--- config.mk ---
export PLATFORM = ihp-sg13g2
export DESIGN_NAME = ddr_rx_target_flat
export DESIGN_NICKNAME = d
export VERILOG_FILES = /design/src/rtl/ddr_rx_pkg.sv /design/src/rtl/ddr_rx_target_if.sv /design/src/rtl/hdr_pattern_detector.sv /design/src/rtl/ddr_rx_target.sv /design/src/flat_wrapper.sv
export SDC_FILE = /design/constraint.sdc
export NUM_CORES = 1
export LEC_CHECK = 0
export CORE_UTILIZATION = 40
export CTS_CLUSTER_DIAMETER = 50
export CTS_CLUSTER_SIZE = 6
export DETAILED_ROUTE_END_ITERATION = 6
export DONT_BUFFER_PORTS = 1
export GPL_ROUTABILITY_DRIVEN = 1
export GPL_TIMING_DRIVEN = 0
export PLACE_DENSITY = 0.66
export SLEW_MARGIN = 0
export SYNTH_ARGS = -nofsm -noshare
export SYNTH_HDL_FRONTEND = slang
export SYNTH_SLANG_ARGS = --single-unit
--- constraint.sdc ---
create_clock -name i_sys_clk -period 2 [get_ports i_sys_clk]
set_clock_uncertainty 0.15 [all_clocks]
set_input_delay 0.3 -clock i_sys_clk [delete_from_list [all_inputs] [get_ports i_sys_clk]]
set_output_delay 0.3 -clock i_sys_clk [all_outputs]
set_load 0.02 [all_outputs]
--- src/rtl/ddr_rx_pkg.sv ---
// ddr_rx_pkg: shared definitions for the HDR-DDR target receiver and the
// target CCC engine.
//   - reception mode codes and their field lengths (in SDA bits)
//   - receive FSM state encoding
//   - HDR-DDR parity over a 16-bit history
package ddr_rx_pkg;

  localparam logic [4:0] MODE_PREAMBLE     = 5'd0;
  localparam logic [4:0] MODE_CMD_WORD     = 5'd1;
  localparam logic [4:0] MODE_DESER_BYTE   = 5'd2;
  localparam logic [4:0] MODE_CHECK_PARITY = 5'd3;
  localparam logic [4:0] MODE_DATA_WORD    = 5'd4;

  localparam logic [4:0] LEN_PREAMBLE     = 5'd2;
  localparam logic [4:0] LEN_CMD_WORD     = 5'd16;
  localparam logic [4:0] LEN_DESER_BYTE   = 5'd8;
  localparam logic [4:0] LEN_CHECK_PARITY = 5'd2;
  localparam logic [4:0] LEN_DATA_WORD    = 5'd16;

  typedef enum logic [1:0] {
    ST_IDLE = 2'd0,
    ST_RECV = 2'd1,
    ST_DONE = 2'd2
  } rx_state_e;

  function automatic logic mode_legal(input logic [4:0] mode);
    return (mode <= MODE_DATA_WORD);
  endfunction

  function automatic logic [4:0] mode_len(input logic [4:0] mode);
    logic [4:0] len;
    case (mode)
      MODE_PREAMBLE:     len = LEN_PREAMBLE;
      MODE_CMD_WORD:     len = LEN_CMD_WORD;
      MODE_DESER_BYTE:   len = LEN_DESER_BYTE;
      MODE_CHECK_PARITY: len = LEN_CHECK_PARITY;
      MODE_DATA_WORD:    len = LEN_DATA_WORD;
      default:           len = 5'd0;
    endcase
    return len;
  endfunction

  // Modes whose data bits feed the parity history.
  function automatic logic mode_has_parity(input logic [4:0] mode);
    return (mode == MODE_CMD_WORD) || (mode == MODE_DESER_BYTE) ||
           (mode == MODE_DATA_WORD);
  endfunction

  // {PA1, PA0}: PA1 over odd bits, PA0 over even bits inverted.
  function automatic logic [1:0] ddr_parity(input logic [15:0] h);
    logic pa1;
    logic pa0;
    pa1 = 1'b0;
    pa0 = 1'b1;
    for (int unsigned i = 0; i < 8; i++) begin
      pa1 = pa1 ^ h[2*i+1];
      pa0 = pa0 ^ h[2*i];
    end
    return {pa1, pa0};
  endfunction

endpackage

--- src/rtl/ddr_rx_target_if.sv ---
// ddr_rx_target_if: request/result bundle between the target CCC engine
// (master) and the HDR-DDR bit receiver (slave).
//   i_rx_en / i_rx_mode      : start request and mode (engine -> receiver)
//   o_rx_mode_done           : one-cycle field-complete pulse
//   o_preamble, o_rnw, o_ccc_value, o_rx_byte, o_rx_word : captured fields
//   o_rx_error               : parity mismatch / illegal mode
//   o_restart_done, o_exit_done : HDR Restart / Exit pulses
//   o_busy                   : receiver is collecting bits
interface ddr_rx_target_if;
  logic        i_rx_en;
  logic [4:0]  i_rx_mode;
  logic        o_rx_mode_done;
  logic [1:0]  o_preamble;
  logic        o_rnw;
  logic [7:0]  o_ccc_value;
  logic [7:0]  o_rx_byte;
  logic [15:0] o_rx_word;
  logic        o_rx_error;
  logic        o_restart_done;
  logic        o_exit_done;
  logic        o_busy;

  modport master (
    output i_rx_en, i_rx_mode,
    input  o_rx_mode_done, o_preamble, o_rnw, o_ccc_value, o_rx_byte,
           o_rx_word, o_rx_error, o_restart_done, o_exit_done, o_busy
  );

  modport slave (
    input  i_rx_en, i_rx_mode,
    output o_rx_mode_done, o_preamble, o_rnw, o_ccc_value, o_rx_byte,
           o_rx_word, o_rx_error, o_restart_done, o_exit_done, o_busy
  );
endinterface

--- src/rtl/hdr_pattern_detector.sv ---
// hdr_pattern_detector: HDR Restart / Exit recognition.
// Counts SDA falling edges while SCL is low; the count clears on every SCL
// rise.
//   i_sys_clk, i_sys_rst : clock, synchronous active-low reset
//   i_scl, i_sda         : synchronized bus lines
//   o_abort              : count >= 2, kill any reception in progress
//   o_restart_done       : pulse, SCL rose with a count of 2 or 3
//   o_exit_done          : pulse, count reached 4
module hdr_pattern_detector (
  input  logic i_sys_clk,
  input  logic i_sys_rst,
  input  logic i_scl,
  input  logic i_sda,
  output logic o_abort,
  output logic o_restart_done,
  output logic o_exit_done
);

  logic       scl_q;
  logic       sda_q;
  logic [2:0] fall_cnt_q;
  logic       restart_q;
  logic       exit_q;
  logic       scl_rise;
  logic       sda_fall;

  always_comb begin
    scl_rise = i_scl & ~scl_q;
    sda_fall = sda_q & ~i_sda & ~i_scl;
  end

  always_ff @(posedge i_sys_clk) begin
    if (!i_sys_rst) begin
      scl_q      <= 1'b0;
      sda_q      <= 1'b0;
      fall_cnt_q <= '0;
      restart_q  <= 1'b0;
      exit_q     <= 1'b0;
    end else begin
      scl_q     <= i_scl;
      sda_q     <= i_sda;
      restart_q <= 1'b0;
      exit_q    <= 1'b0;
      if (scl_rise) begin
        fall_cnt_q <= '0;
        if ((fall_cnt_q == 3'd2) || (fall_cnt_q == 3'd3)) restart_q <= 1'b1;
      end else if (sda_fall && (fall_cnt_q != 3'd4)) begin
        // Saturate at 4 so a long Exit pattern pulses only once.
        fall_cnt_q <= fall_cnt_q + 3'd1;
        if (fall_cnt_q == 3'd3) exit_q <= 1'b1;
      end
    end
  end

  assign o_abort        = (fall_cnt_q >= 3'd2);
  assign o_restart_done = restart_q;
  assign o_exit_done    = exit_q;

endmodule

--- src/rtl/ddr_rx_target.sv ---
// ddr_rx_target: target-side HDR-DDR bit receiver.
// Samples SDA on both SCL edges and assembles the field selected by the CCC
// engine (preamble, command word, byte, parity, data word). Returns a
// one-cycle done pulse with the captured field and flags parity errors.
// HDR Restart / Exit abort any reception in progress.
//   i_sys_clk, i_sys_rst : clock, synchronous active-low reset
//   i_scl, i_sda         : synchronized bus lines
//   rx_if                : request/result bundle (slave side)
module ddr_rx_target
  import ddr_rx_pkg::*;
(
  input  logic             i_sys_clk,
  input  logic             i_sys_rst,
  input  logic             i_scl,
  input  logic             i_sda,
  ddr_rx_target_if.slave   rx_if
);

  rx_state_e   state_q;
  logic [4:0]  mode_q;
  logic [4:0]  cnt_q;
  logic [15:0] shift_q;
  logic [15:0] hist_q;
  logic        scl_q;
  logic        done_q;
  logic [1:0]  preamble_q;
  logic        rnw_q;
  logic [7:0]  ccc_q;
  logic [7:0]  byte_q;
  logic [15:0] word_q;
  logic        err_q;

  logic [4:0]  cnt_d;
  logic [15:0] shift_d;
  logic [15:0] hist_d;
  logic        scl_edge;
  logic        abort;
  logic        restart_pulse;
  logic        exit_pulse;

  hdr_pattern_detector u_pattern (
    .i_sys_clk      (i_sys_clk),
    .i_sys_rst      (i_sys_rst),
    .i_scl          (i_scl),
    .i_sda          (i_sda),
    .o_abort        (abort),
    .o_restart_done (restart_pulse),
    .o_exit_done    (exit_pulse)
  );

  // shift_d already holds the bit being sampled, so the output fields can be
  // loaded on the final edge and be valid together with the done pulse.
  always_comb begin
    scl_edge = i_scl ^ scl_q;
    cnt_d    = cnt_q + 5'd1;
    shift_d  = {shift_q[14:0], i_sda};
    hist_d   = {hist_q[14:0], i_sda};
  end

  always_ff @(posedge i_sys_clk) begin
    if (!i_sys_rst) begin
      state_q    <= ST_IDLE;
      mode_q     <= '0;
      cnt_q      <= '0;
      shift_q    <= '0;
      hist_q     <= '0;
      scl_q      <= 1'b0;
      done_q     <= 1'b0;
      preamble_q <= '0;
      rnw_q      <= 1'b0;
      ccc_q      <= '0;
      byte_q     <= '0;
      word_q     <= '0;
      err_q      <= 1'b0;
    end else begin
      // Tracked in every state so an edge in the start cycle is consumed.
      scl_q  <= i_scl;
      done_q <= 1'b0;
      case (state_q)
        ST_IDLE: begin
          if (rx_if.i_rx_en) begin
            mode_q <= rx_if.i_rx_mode;
            cnt_q  <= '0;
            if (mode_legal(rx_if.i_rx_mode)) begin
              err_q   <= 1'b0;
              state_q <= ST_RECV;
            end else begin
              err_q   <= 1'b1;
              done_q  <= 1'b1;
              state_q <= ST_DONE;
            end
          end
        end

        ST_RECV: begin
          // Abort has priority over a coincident final-bit edge.
          if (abort) begin
            state_q <= ST_IDLE;
          end else if (scl_edge) begin
            shift_q <= shift_d;
            cnt_q   <= cnt_d;
            if (mode_has_parity(mode_q)) hist_q <= hist_d;
            if (cnt_d == mode_len(mode_q)) begin
              done_q  <= 1'b1;
              state_q <= ST_DONE;
              case (mode_q)
                MODE_PREAMBLE: begin
                  preamble_q <= shift_d[1:0];
                  hist_q     <= '0;
                end
                MODE_CMD_WORD: begin
                  rnw_q <= shift_d[15];
                  ccc_q <= shift_d[7:0];
                end
                MODE_DESER_BYTE:   byte_q <= shift_d[7:0];
                MODE_CHECK_PARITY: err_q  <= (shift_d[1:0] != ddr_parity(hist_q));
                MODE_DATA_WORD:    word_q <= shift_d;
                default:           err_q  <= 1'b1;
              endcase
            end
          end
        end

        ST_DONE: state_q <= ST_IDLE;

        default: state_q <= ST_IDLE;
      endcase
    end
  end

  assign rx_if.o_rx_mode_done = done_q;
  assign rx_if.o_preamble     = preamble_q;
  assign rx_if.o_rnw          = rnw_q;
  assign rx_if.o_ccc_value    = ccc_q;
  assign rx_if.o_rx_byte      = byte_q;
  assign rx_if.o_rx_word      = word_q;
  assign rx_if.o_rx_error     = err_q;
  assign rx_if.o_restart_done = restart_pulse;
  assign rx_if.o_exit_done    = exit_pulse;
  assign rx_if.o_busy         = (state_q == ST_RECV);

endmodule

--- src/flat_wrapper.sv ---
// flat-port wrapper written by rule: the top's interface ports become plain ports
module ddr_rx_target_flat import ddr_rx_pkg::*;
  (i_sys_clk, i_sys_rst, i_scl, i_sda, rx_if_i_rx_en, rx_if_i_rx_mode, rx_if_o_rx_mode_done, rx_if_o_preamble, rx_if_o_rnw, rx_if_o_ccc_value, rx_if_o_rx_byte, rx_if_o_rx_word, rx_if_o_rx_error, rx_if_o_restart_done, rx_if_o_exit_done, rx_if_o_busy);
  ddr_rx_target_if rx_if_i ();
  input  logic i_sys_clk;
  input  logic i_sys_rst;
  input  logic i_scl;
  input  logic i_sda;
  input wire logic [$bits(rx_if_i.i_rx_en)-1:0] rx_if_i_rx_en;
  input wire logic [$bits(rx_if_i.i_rx_mode)-1:0] rx_if_i_rx_mode;
  output wire logic [$bits(rx_if_i.o_rx_mode_done)-1:0] rx_if_o_rx_mode_done;
  output wire logic [$bits(rx_if_i.o_preamble)-1:0] rx_if_o_preamble;
  output wire logic [$bits(rx_if_i.o_rnw)-1:0] rx_if_o_rnw;
  output wire logic [$bits(rx_if_i.o_ccc_value)-1:0] rx_if_o_ccc_value;
  output wire logic [$bits(rx_if_i.o_rx_byte)-1:0] rx_if_o_rx_byte;
  output wire logic [$bits(rx_if_i.o_rx_word)-1:0] rx_if_o_rx_word;
  output wire logic [$bits(rx_if_i.o_rx_error)-1:0] rx_if_o_rx_error;
  output wire logic [$bits(rx_if_i.o_restart_done)-1:0] rx_if_o_restart_done;
  output wire logic [$bits(rx_if_i.o_exit_done)-1:0] rx_if_o_exit_done;
  output wire logic [$bits(rx_if_i.o_busy)-1:0] rx_if_o_busy;
  assign rx_if_i.i_rx_en = rx_if_i_rx_en;
  assign rx_if_i.i_rx_mode = rx_if_i_rx_mode;
  assign rx_if_o_rx_mode_done = rx_if_i.o_rx_mode_done;
  assign rx_if_o_preamble = rx_if_i.o_preamble;
  assign rx_if_o_rnw = rx_if_i.o_rnw;
  assign rx_if_o_ccc_value = rx_if_i.o_ccc_value;
  assign rx_if_o_rx_byte = rx_if_i.o_rx_byte;
  assign rx_if_o_rx_word = rx_if_i.o_rx_word;
  assign rx_if_o_rx_error = rx_if_i.o_rx_error;
  assign rx_if_o_restart_done = rx_if_i.o_restart_done;
  assign rx_if_o_exit_done = rx_if_i.o_exit_done;
  assign rx_if_o_busy = rx_if_i.o_busy;
  ddr_rx_target u_core (.i_sys_clk(i_sys_clk), .i_sys_rst(i_sys_rst), .i_scl(i_scl), .i_sda(i_sda), .rx_if(rx_if_i));
endmodule
==> out/results.txt, run 1 <==
status -> finished with violations
failing checks -> fanout limit
Leak -> 688.8 nW
Die Wd -> 177.3 um
Routed WL per cell -> 24.06 um
syn_area_per_cell -> 19.10 sq um
prevailing post-synth register cell -> dfrbpq_1
endpoints failing setup -> 0
Max-cap violations -> 0
Period minus WS final -> 1.855 ns
dpl hpwl -> 10360 um
initial antenna violation count -> 0
fin nets -> 569
Unique masters post-synth -> 35
Syn Std Cell Area -> 8099 sq um
Yosys warning count -> 1
HP Class -> primary input to flip-flop
GP Congestion -> 0.4677
starting density of the core -> 40.90%
largest net degree at the start of global routing -> 17
Arrival @ worst endpoint -> 1.88 ns
sequential power share -> 55.1%
highest clock rate -> 539.1 MHz
Rows -> 37
I/O Pins -> 50
H-tree lvl count -> 4
max-fanout violation count -> 1
Vias/cell -> 5.352
post-route insts no fill -> 566
startpoint types -> flip-flop
Core Util, Final -> 49.60%
Die Y -> 177.3 um
Routed Metal3 length -> 5992 um
Seq/Total Area, Yosys -> 52.62%
Pwr Density -> 440.6 nW/um^2
Slew @ Worst Pin -> 0.2672 ns
clock network power share -> 40.6%
Worst-path clk slew -> 0.03 ns
CP endpoint kind -> flip-flop
first-pass GRT wire length -> 22060 um
router iterations before antenna repair -> 4
vias in the first global route -> 3302
most frequent CP cell -> buf_16
WP data required -> 2.02 ns
DRT iter0 DRCs -> 165
relative slew slack -> 89.34%
Yosys reg bits -> 87
detailed-route DRC error count -> 0
Tot GR Track Use -> 6.305%
final setup TNS -> 0 ns
Max stage delay cell, worst path -> dfrbpq_1
CP Launch Point -> u_core.mode_q[0]
critical path cell sequence -> buf_16 -> buf_2 -> or2_2 -> nor3_2 -> xnor2_1 -> mux2_2 -> and3_1 -> buf_8 -> buf_16 -> buf_4 -> mux2_1
P&R area growth vs syn -> 21.28%
placed cells -> 529
Cell Int Power -> 0.003664 W
Sw Share -> 15.33%
NetSw -> 0.0006633 W
maximum VDD drop -> 8048 uV
routed wire length -> 13620 um
WL Metal2 -> 7487 um
global route overflow -> 0
hold_sp -> i_scl
Hold Violations, Final -> 0
die footprint -> 31430 sq um
layout cell share with drive strength beyond 1 -> 10.07%
cts bufs inserted -> 17
CTS Sinks -> 87
RSZ-0062 raised after global routing -> false
post-route ant nets -> 0
CTS Root Cell -> buf_8
Worst R2R Start -> u_core.mode_q[0]
max-slew violation count -> 0
via count -> 3029
# Taps -> 0
n_diodes -> 0
filler cell count -> 1089
cells after synthesis -> 424
Core Box Area -> 19800 sq um
Max FO, Critical Path -> 8
WL Metal4 -> 137 um
Comb pwr share -> 4.2%
worst skew pair latency -> 0.29 ns
CP max stage delay -> 0.20 ns
WS Path Type -> flip-flop to flip-flop
CTS tree -> built
CTS Buffer Depth -> 2
period utilization -> 92.75%
Port Buffers -> 0
[worst max-delay path: cells and delay by family, from the launching register on]
kind / cells / cell delay [ns]
xor gates and xnor gates: 1 / 0.14
and+or+nand+nor: 3 / 0.41
buffers and inverters: 5 / 0.49
muxes: 2 / 0.34
DFF: 1 / 0.20
[cells in the final DEF (no fill, tap or decap), drive strengths merged, types with 2 or more instances in the layout]
master	instances
dfrbpq	87
tiehi	87
and2	73
buf	70
mux2	52
a21oi	33
nand2	29
nand2b	23
xnor2	18
inv	15
nand3	14
nor2	12
o21ai	8
xor2	7
dlygate4sd3	7
nor4	7
nor3	6
or2	4
nand4	3
dlygate4sd2	3
nor2b	3
and3	2
[power by group through the flow]
stage	Clock (W)	Combinational, W	Sequential, W
floorplan	0	0.000127	0.00240
global placement	0	0.000155	0.00241
detailed placement	0	0.000165	0.00241
CTS	0.00179	0.000175	0.00239
global route	0.00187	0.000206	0.00239
finish	0.00176	0.000184	0.00239
[kinds of logic after synthesis]
family / count (synthesis) / synth area share (%)
and+or+nand+nor: 178 / 19.83
DFF: 87 / 52.62
muxes: 52 / 11.83
AOI/OAI and AO/OA: 42 / 4.772
buffers and inverters: 39 / 6.384
xor gates and xnor gates: 25 / 4.480
other: 1 / 0.08961
[Yosys cell counts, types with 6 or more instances]
cell	count	area [sq um]
and2_1	73	662.3
nor4_1	6	65.32
mux2_1	44	798.3
inv_1	6	32.66
nand2_1	29	210.5
buf_1	9	65.32
nor2_1	11	79.83
nand2b_1	22	199.6
mux2_2	8	159.7
buf_4	10	145.2
xnor2_1	18	261.3
dfrbpq_1	87	4262
nand3_1	14	127.0
xor2_1	7	101.6
a21oi_1	33	299.4
o21ai_1	8	72.58
[timing repair]
| item | in CTS | in global routing |
|---|---|---|
| endpoints found under the hold margin | 8 | 0 |
| pin swaps | 0 | 0 |
| gates resized for setup | 3 | 2 |
| hold buffers | 7 | 0 |
| setup buffers | 0 | 4 |
| endpoints found under the setup margin | 12 | 16 |
[stage by stage]
stage                     setup WS (ns)  area [sq um]  power [W]  hold WS [ns]
after floorplan                  0.4793          8724   0.002532        0.1145
after global placement           0.3487          8724   0.002562        0.1327
after detailed placement       -0.09630          8862   0.002572        0.1409
after CTS                       0.06637          9780   0.004354       0.02182
after global routing            0.02710          9823   0.004459       0.01997
final                            0.1451          9823   0.004328       0.03073
[cell type report]
class,count,area (sq um),share of cell area [%]
Buffer,33,484.4,4.932
Clock buffer,17,749.3,7.628
Clock inverter,9,48.99,0.4987
Inverter,6,32.66,0.3325
Multi-Input combinational cell,297,3313,33.73
Sequential cell,87,4262,43.39
Tie cell,87,631.4,6.428
Timing Repair Buffer,30,301.2,3.066
[per-layer routing]
| metal | part of all wire, % | GRT usage, % | vias to the layer above |
|---|---|---|---|
| Metal1 | - | - | 1671 |
| Metal2 | 55 | 16.38 | 1327 |
| Metal3 | 44 | 9.574 | 31 |
| Metal4 | 1.0 | 0 | 0 |
| Metal5 | 0 | 0 | - |
[flip-flops by register name, summed over array words and instances, names as in the netlist, 2 cells and up]
signal	flops
u_core.rx_if.o_rx_byte	8
u_core.shift_q	15
u_core.cnt_q	5
u_core.u_pattern.fall_cnt_q	3
u_core.mode_q	5
u_core.rx_if.o_preamble	2
u_core.hist_q	16
u_core.rx_if.o_rx_word	16
u_core.state_q	2
u_core.rx_if.o_ccc_value	8
[path summary, 6_finish.rpt]
path | to | cells past startpoint | slack [ns]
worst max-delay path | u_core.rx_if.o_rx_word[2] | 11 | 0.15
worst min-delay path | u_core.u_pattern.fall_cnt_q[0] | 3 | 0.03
worst max register to register | u_core.rx_if.o_rx_word[2] | 11 | 0.15
worst min register to register | u_core.u_pattern.o_restart_done | 1 | 0.16
(Power assumes the default switching activity.)
==> run 2: changes to the inputs <==
--- a/config.mk
+++ b/config.mk
@@ -5,6 +5,7 @@
 export SDC_FILE = /design/constraint.sdc
 export NUM_CORES = 1
 export LEC_CHECK = 0
+export ABC_CLOCK_PERIOD_IN_PS = 2000
 export CORE_UTILIZATION = 40
 export CTS_CLUSTER_DIAMETER = 50
 export CTS_CLUSTER_SIZE = 6
@@ -12,7 +13,6 @@
 export DONT_BUFFER_PORTS = 1
 export GPL_ROUTABILITY_DRIVEN = 1
 export GPL_TIMING_DRIVEN = 0
-export PLACE_DENSITY = 0.66
 export SLEW_MARGIN = 0
 export SYNTH_ARGS = -nofsm -noshare
 export SYNTH_HDL_FRONTEND = slang
==> run 2 against run 1 <==
Compared with the run above:
- the run still ends with fanout limit unresolved
- total power increased by 0.22%
- global-route usage grew 0.051 points
- first-iteration DRC count unchanged
- design area about the same
- count of clock-buffer cells in the layout unchanged
- via count fell by 0.59%
- register-to-register slack barely moved
- non-clock buffer count unchanged
- hold slack worse by 0.0046 ns
- setup slack improved by 0.015 ns
- wire length increased by 2.5%
- critical path type unchanged
- sequential share of layout area about the same
==> out/results.txt, run 2 (synthesis gave the netlist of run 1 again) <==
status -> finished with violations
failing checks -> fanout limit
highest clock rate -> 543.5 MHz (+0.81%)
router iterations before antenna repair -> 5 (+1)
GP Congestion -> 0.4690 (+0.28%)
starting density of the core -> 40.90% (unchanged)
# Taps -> 0 (unchanged)
Comb pwr share -> 4.3% (about the same)
max-slew violation count -> 0 (unchanged)
WP data required -> 2.02 ns (about the same)
detailed-route DRC error count -> 0 (unchanged)
maximum VDD drop -> 7620 uV (-5.3%)
largest net degree at the start of global routing -> 17 (unchanged)
startpoint types -> flip-flop
final setup TNS -> 0 ns (unchanged)
Pwr Density -> 441.2 nW/um^2 (+0.13%)
WS Path Type -> flip-flop to flip-flop
Core Box Area -> 19800 sq um (unchanged)
die footprint -> 31430 sq um (unchanged)
Die Y -> 177.3 um (unchanged)
commonest non-fill, non-tap cell in the layout -> tiehi
period utilization -> 92.00% (-0.75 points)
endpoints failing setup -> 0 (unchanged)
Arrival @ worst endpoint -> 1.86 ns (-0.02 ns)
Slew @ Worst Pin -> 0.2551 ns (-0.01205 ns)
first-pass GRT wire length -> 22250 um (+0.85%)
HP Class -> primary input to flip-flop
Cell Int Power -> 0.003664 W (about the same)
CTS tree -> built
post-route ant nets -> 0 (unchanged)
Rows -> 37 (unchanged)
Routed WL per cell -> 24.66 um (+2.5%)
P&R area growth vs syn -> 21.39% (about the same)
CTS Buffer Depth -> 2 (unchanged)
Tot GR Track Use -> 6.355% (+0.051 points)
Sw Share -> 15.53% (+0.20 points)
Hold Violations, Final -> 0 (unchanged)
Max FO, Critical Path -> 8 (unchanged)
Place WS -> -0.1164 ns (-0.02014 ns)
worst hold slack -> 0.02616 ns (-0.004567 ns)
DRT iter0 DRCs -> 165 (unchanged)
global route overflow -> 0 (unchanged)
cts bufs inserted -> 17 (unchanged)
layout cell share with drive strength beyond 1 -> 10.42% (+0.35 points)
most frequent cells in the layout -> tiehi, dfrbpq_1, and2_1
Die Wd -> 177.3 um (unchanged)
Vias/cell -> 5.320 (-0.59%)
NetSw -> 0.0006734 W (+1.5%)
I/O Pins -> 50 (unchanged)
CTS Root Cell -> buf_8
max-fanout violation count -> 1 (unchanged)
Leak -> 684.3 nW (-0.66%)
CTS Sinks -> 87 (unchanged)
Port Buffers -> 0 (unchanged)
relative slew slack -> 89.83% (+0.48 points)
routed wire length -> 13960 um (+2.5%)
worst skew pair latency -> 0.30 ns (about the same)
Period minus WS final -> 1.840 ns (-0.01496 ns)
n_diodes -> 0 (unchanged)
vias in the first global route -> 3245 (-1.7%)
Max-cap violations -> 0 (unchanged)
final worst slack -> 0.1600 ns (+0.01496 ns)
sequential power share -> 55.0% (about the same)
clock network power share -> 40.7% (about the same)
fin nets -> 569 (unchanged)
via count -> 3011 (-0.59%)
initial antenna violation count -> 0 (unchanged)
RSZ-0062 raised after global routing -> false
dpl hpwl -> 10490 um (+1.3%)
CP endpoint kind -> flip-flop
H-tree lvl count -> 4 (unchanged)
Worst-path clk slew -> 0.03 ns (about the same)
[run 2: final cells by class]
| cell class | count | area [sq um] |
|---|---|---|
| tie | 87 | 631.4 |
| timing repair buffer | 30 | 301.2 |
| inverter | 6 | 32.66 |
| clock buffer | 17 | 749.3 |
| clock inverter | 9 | 48.99 |
| fill | 1119 | 9972 |
| multi-input combinational | 297 | 3320 |
| buffer | 33 | 484.4 |
| sequential | 87 | 4264 |
[run 2: stage by stage]
step / area, sq um / cells / utilization (%) / power, W
after CTS: 9800 / 565 / 49.48 / 0.004364
after global placement: 8724 / 510 / 44.05 / 0.002562
after global routing: 9832 / 566 / 49.65 / 0.004458
after detailed placement: 8862 / 529 / 44.75 / 0.002573
after floorplan: 8724 / 510 / - / 0.002532
final: 9832 / 566 / 49.65 / 0.004338
[run 2: path summary, 6_finish.rpt]
path | from | endpoint | slack [ns] | cells after the start
worst max-delay path | u_core.mode_q[0] | u_core.rx_if.o_rx_word[1] | 0.16 | 11
worst min-delay path | i_scl | u_core.u_pattern.fall_cnt_q[0] | 0.03 | 3
worst max register to register | u_core.mode_q[0] | u_core.rx_if.o_rx_word[1] | 0.16 | 11
worst min register to register | u_core.scl_q | u_core.u_pattern.o_restart_done | 0.15 | 1
[run 2: critical path, stage by stage (launching register included)]
cell and delay [ns]:
dfrbpq_2 0.19, buf_16 0.07, buf_4 0.09, or2_2 0.16, nor3_2 0.11, xnor2_1 0.15
mux2_2 0.18, and3_1 0.14, buf_8 0.10, buf_16 0.07, buf_4 0.12, mux2_1 0.17
[run 2: power groups by stage]
stage	sequential (W)	combinational (W)	clock [W]
global route	0.00239	0.000208	0.00186
global placement	0.00241	0.000155	0
CTS	0.00239	0.000180	0.00180
floorplan	0.00240	0.000127	0
finish	0.00239	0.000187	0.00177
detailed placement	0.00241	0.000166	0
[run 2: layer usage]
layer	routed length (um)	vias to the layer above	global-route usage, %
Metal1	-	1662	-
Metal2	7861	1318	16.56
Metal3	5896	31	9.574
Metal4	201	0	0.04321
Metal5	0	-	0
[run 2: what timing repair did]
| item | in CTS | in global routing |
|---|---|---|
| endpoints found under the hold margin | 8 | 0 |
| setup buffers | 3 | 1 |
| hold buffers | 7 | 0 |
| endpoints found under the setup margin | 16 | 27 |
| resized for setup | 2 | 7 |
| pin swaps | 2 | 3 |
==> run 3: changes to the inputs <==
--- a/config.mk
+++ b/config.mk
@@ -5,7 +5,7 @@
 export SDC_FILE = /design/constraint.sdc
 export NUM_CORES = 1
 export LEC_CHECK = 0
-export ABC_CLOCK_PERIOD_IN_PS = 2000
+export ABC_CLOCK_PERIOD_IN_PS = 1500
 export CORE_UTILIZATION = 40
 export CTS_CLUSTER_DIAMETER = 50
 export CTS_CLUSTER_SIZE = 6
==> constraint.sdc (replaced) <==
create_clock -name i_sys_clk -period 1.5 [get_ports i_sys_clk]
set_clock_uncertainty 0.15 [all_clocks]
set_input_delay 0.225 -clock i_sys_clk [delete_from_list [all_inputs] [get_ports i_sys_clk]]
set_output_delay 0.225 -clock i_sys_clk [all_outputs]
set_load 0.02 [all_outputs]
==> run 3 against run 2 <==
Compared with the run above:
- fmax rose by 11%
- highest routed layer unchanged
- hold slack improved by 0.014 ns
- largest power group unchanged
- die area did not move
- critical path type unchanged
- the run ends with fanout limit, setup timing unresolved
- sequential cell count did not move
- core utilization rose by 3.8 points
- non-clock buffer count rose by 41
- first-iteration DRC count rose by 19%
- total power rose by 35%
- combinational power rose by 62%
- clock power rose by 34%
- register-to-register slack got worse by 0.31 ns
- via count rose by 6.5%
==> out/results.txt, run 3 (synthesis gave the netlist of run 1 again) <==
WS Path Type -> flip-flop to flip-flop
dpl hpwl -> 10500 um (about the same)
Worst R2R Start -> u_core.cnt_q[0]
routed wire length -> 14860 um (+6.4%)
global route overflow -> 0 (unchanged)
Die Y -> 177.3 um (unchanged)
failing checks -> fanout limit, setup timing
Vias/cell -> 5.285 (-0.65%)
CTS Sinks -> 87 (unchanged)
starting density of the core -> 40.90% (unchanged)
hold_sp -> i_scl
R2R cell count -> 9 (-2)
Routed Metal3 length -> 6142 um (+4.2%)
# Taps -> 0 (unchanged)
DRT iter0 DRCs -> 197 (+19%)
Worst-path clk slew -> 0.03 ns (about the same)
worst skew pair latency -> 0.30 ns (about the same)
Max-cap violations -> 0 (unchanged)
Tot GR Track Use -> 6.573% (+0.22 points)
cts bufs inserted -> 17 (unchanged)
CTS Buffer Depth -> 2 (unchanged)
final worst slack -> -0.1505 ns (-0.3106 ns)
WP data required -> 1.53 ns (-0.49 ns)
Pwr Density -> 552.8 nW/um^2 (+25%)
endpoints failing setup -> 54 (+54)
Routed WL per cell -> 24.47 um (-0.76%)
Max FO, Critical Path -> 8 (unchanged)
CTS tree -> built
Sw Share -> 15.92% (+0.39 points)
startpoint types -> flip-flop
Rows -> 37 (unchanged)
largest net degree at the start of global routing -> 17 (unchanged)
die footprint -> 31430 sq um (unchanged)
relative slew slack -> 90.39% (+0.56 points)
GP Congestion -> 0.4683 (-0.15%)
CP Launch Point -> u_core.cnt_q[0]
Die Wd -> 177.3 um (unchanged)
max-slew violation count -> 0 (unchanged)
final setup TNS -> -5.406 ns (-5.406 ns)
via count -> 3208 (+6.5%)
post-route insts no fill -> 607 (+7.2%)
commonest non-fill, non-tap cell in the layout -> tiehi
period utilization -> 110.0% (+18 points)
vias in the first global route -> 3318 (+2.2%)
most frequent cells in the layout -> tiehi, dfrbpq_1, and2_1
Port Buffers -> 0 (unchanged)
first-pass GRT wire length -> 22860 um (+2.8%)
final total power -> 0.005857 W (+35%)
initial antenna violation count -> 0 (unchanged)
Leak -> 651.1 nW (-4.8%)
Arrival @ worst endpoint -> 1.68 ns (-0.18 ns)
Slew @ Worst Pin -> 0.2411 ns (-0.01407 ns)
Comb pwr share -> 5.2% (+0.9 points)
RR Endpoint -> u_core.rx_if.o_rx_word[1]
highest clock rate -> 605.9 MHz (+11%)
setup slack on the worst flop-to-flop path -> -0.15 ns (-0.31 ns)
maximum VDD drop -> 4926 uV (-35%)
post-route ant nets -> 0 (unchanged)
Core Box Area -> 19800 sq um (unchanged)
HP Class -> primary input to flip-flop
H-tree lvl count -> 4 (unchanged)
Period minus WS final -> 1.651 ns (-0.1894 ns)
WL Metal4 -> 271 um (+35%)
CTS Root Cell -> buf_8
fin nets -> 610 (+7.2%)
n_diodes -> 0 (unchanged)
NetSw -> 0.0009324 W (+38%)
clock network power share -> 40.4% (-0.3 points)
critical path endpoint -> u_core.rx_if.o_rx_word[1]
Place WS -> -0.5876 ns (-0.4711 ns)
RSZ-0062 raised after global routing -> true
CP endpoint kind -> flip-flop
Cell Int Power -> 0.004924 W (+34%)
layout cell share with drive strength beyond 1 -> 16.31% (+5.9 points)
WL Metal2 -> 8441 um (+7.4%)
sequential power share -> 54.4% (-0.6 points)
Hold Violations, Final -> 0 (unchanged)
detailed-route DRC error count -> 0 (unchanged)
router iterations before antenna repair -> 4 (-1)
status -> finished with violations
P&R area growth vs syn -> 30.80%
max-fanout violation count -> 1 (unchanged)
placed cells -> 529 (unchanged)
I/O Pins -> 50 (unchanged)
-- run 3: changes by cell type in the layout (fill, tap and decap cells not counted), moves of 2 or more --
| cell | delta |
|---|---|
| dfrbpq_2 | +3 |
| nor4_1 | -4 |
| buf_4 | -3 |
| nor2_1 | -2 |
| buf_1 | +28 |
| buf_8 | +14 |
| dfrbpq_1 | -3 |
| nor4_2 | +4 |
| a21oi_2 | +16 |
| a21oi_1 | -16 |
| buf_16 | +3 |
| nor2_2 | +2 |
-- run 3: power groups by stage --
stage	Sequential (W)	Combinational, W	Clock [W]
after floorplan	0.00321	0.000170	0
final	0.00319	0.000303	0.00237
after detailed placement	0.00321	0.000221	0
after global routing	0.00319	0.000331	0.00251
after CTS	0.00318	0.000279	0.00241
after global placement	0.00321	0.000207	0
-- run 3: cell type report --
cell class              instances  area (sq um)
fillers                      1075          9210
clock inverters                 9         48.99
tie cells                      87         631.4
clock buffers                  17         749.3
plain buffers                  29         468.1
flip-flops and latches         87          4269
multi-input cells             297          3460
inverters                       6         32.66
repair buffers                 75         934.4
-- run 3: worst min-delay path by stage --
stage               slack, ns                         endpoint  cells after the start
floorplan                0.11  u_core.u_pattern.o_restart_done                      1
global placement         0.14  u_core.u_pattern.o_restart_done                      1
detailed placement       0.15  u_core.u_pattern.o_restart_done                      1
CTS                      0.02   u_core.u_pattern.fall_cnt_q[0]                      3
global route             0.04   u_core.u_pattern.fall_cnt_q[2]                      3
finish                   0.04   u_core.u_pattern.fall_cnt_q[0]                      3
-- run 3: stage by stage --
stage / util [%] / instance area, sq um / hold WS [ns]
floorplan: - / 8724 / 0.1145
global placement: 44.05 / 8724 / 0.1357
detailed placement: 44.75 / 8862 / 0.1479
CTS: 52.55 / 10410 / 0.02326
global route: 53.50 / 10590 / 0.04112
finish: 53.50 / 10590 / 0.04053
-- run 3: what timing repair did --
item                                   CTS  global route
cloned                                   0             0
resized for setup                       66            19
pin swaps                               17            19
setup endpoints to repair               67            68
endpoints found under the hold margin   10             0
hold buffers                             7             0
setup buffers                           33            19
-- run 3: layer usage --
layer | track usage [%] | share of wire [%]
Metal2 | 17.28 | 57
Metal3 | 9.819 | 41
Metal4 | 0 | 1.8
Metal5 | 0 | 0
-- run 3: worst max-delay path, cell delays in order, from the launching register on --
cell and delay [ns]:
dfrbpq_2 0.19, buf_8 0.07, nand4_1 0.14, xor2_1 0.13, xor2_1 0.26, and3_1 0.20, buf_8 0.10, buf_16 0.07
buf_16 0.07, mux2_1 0.15
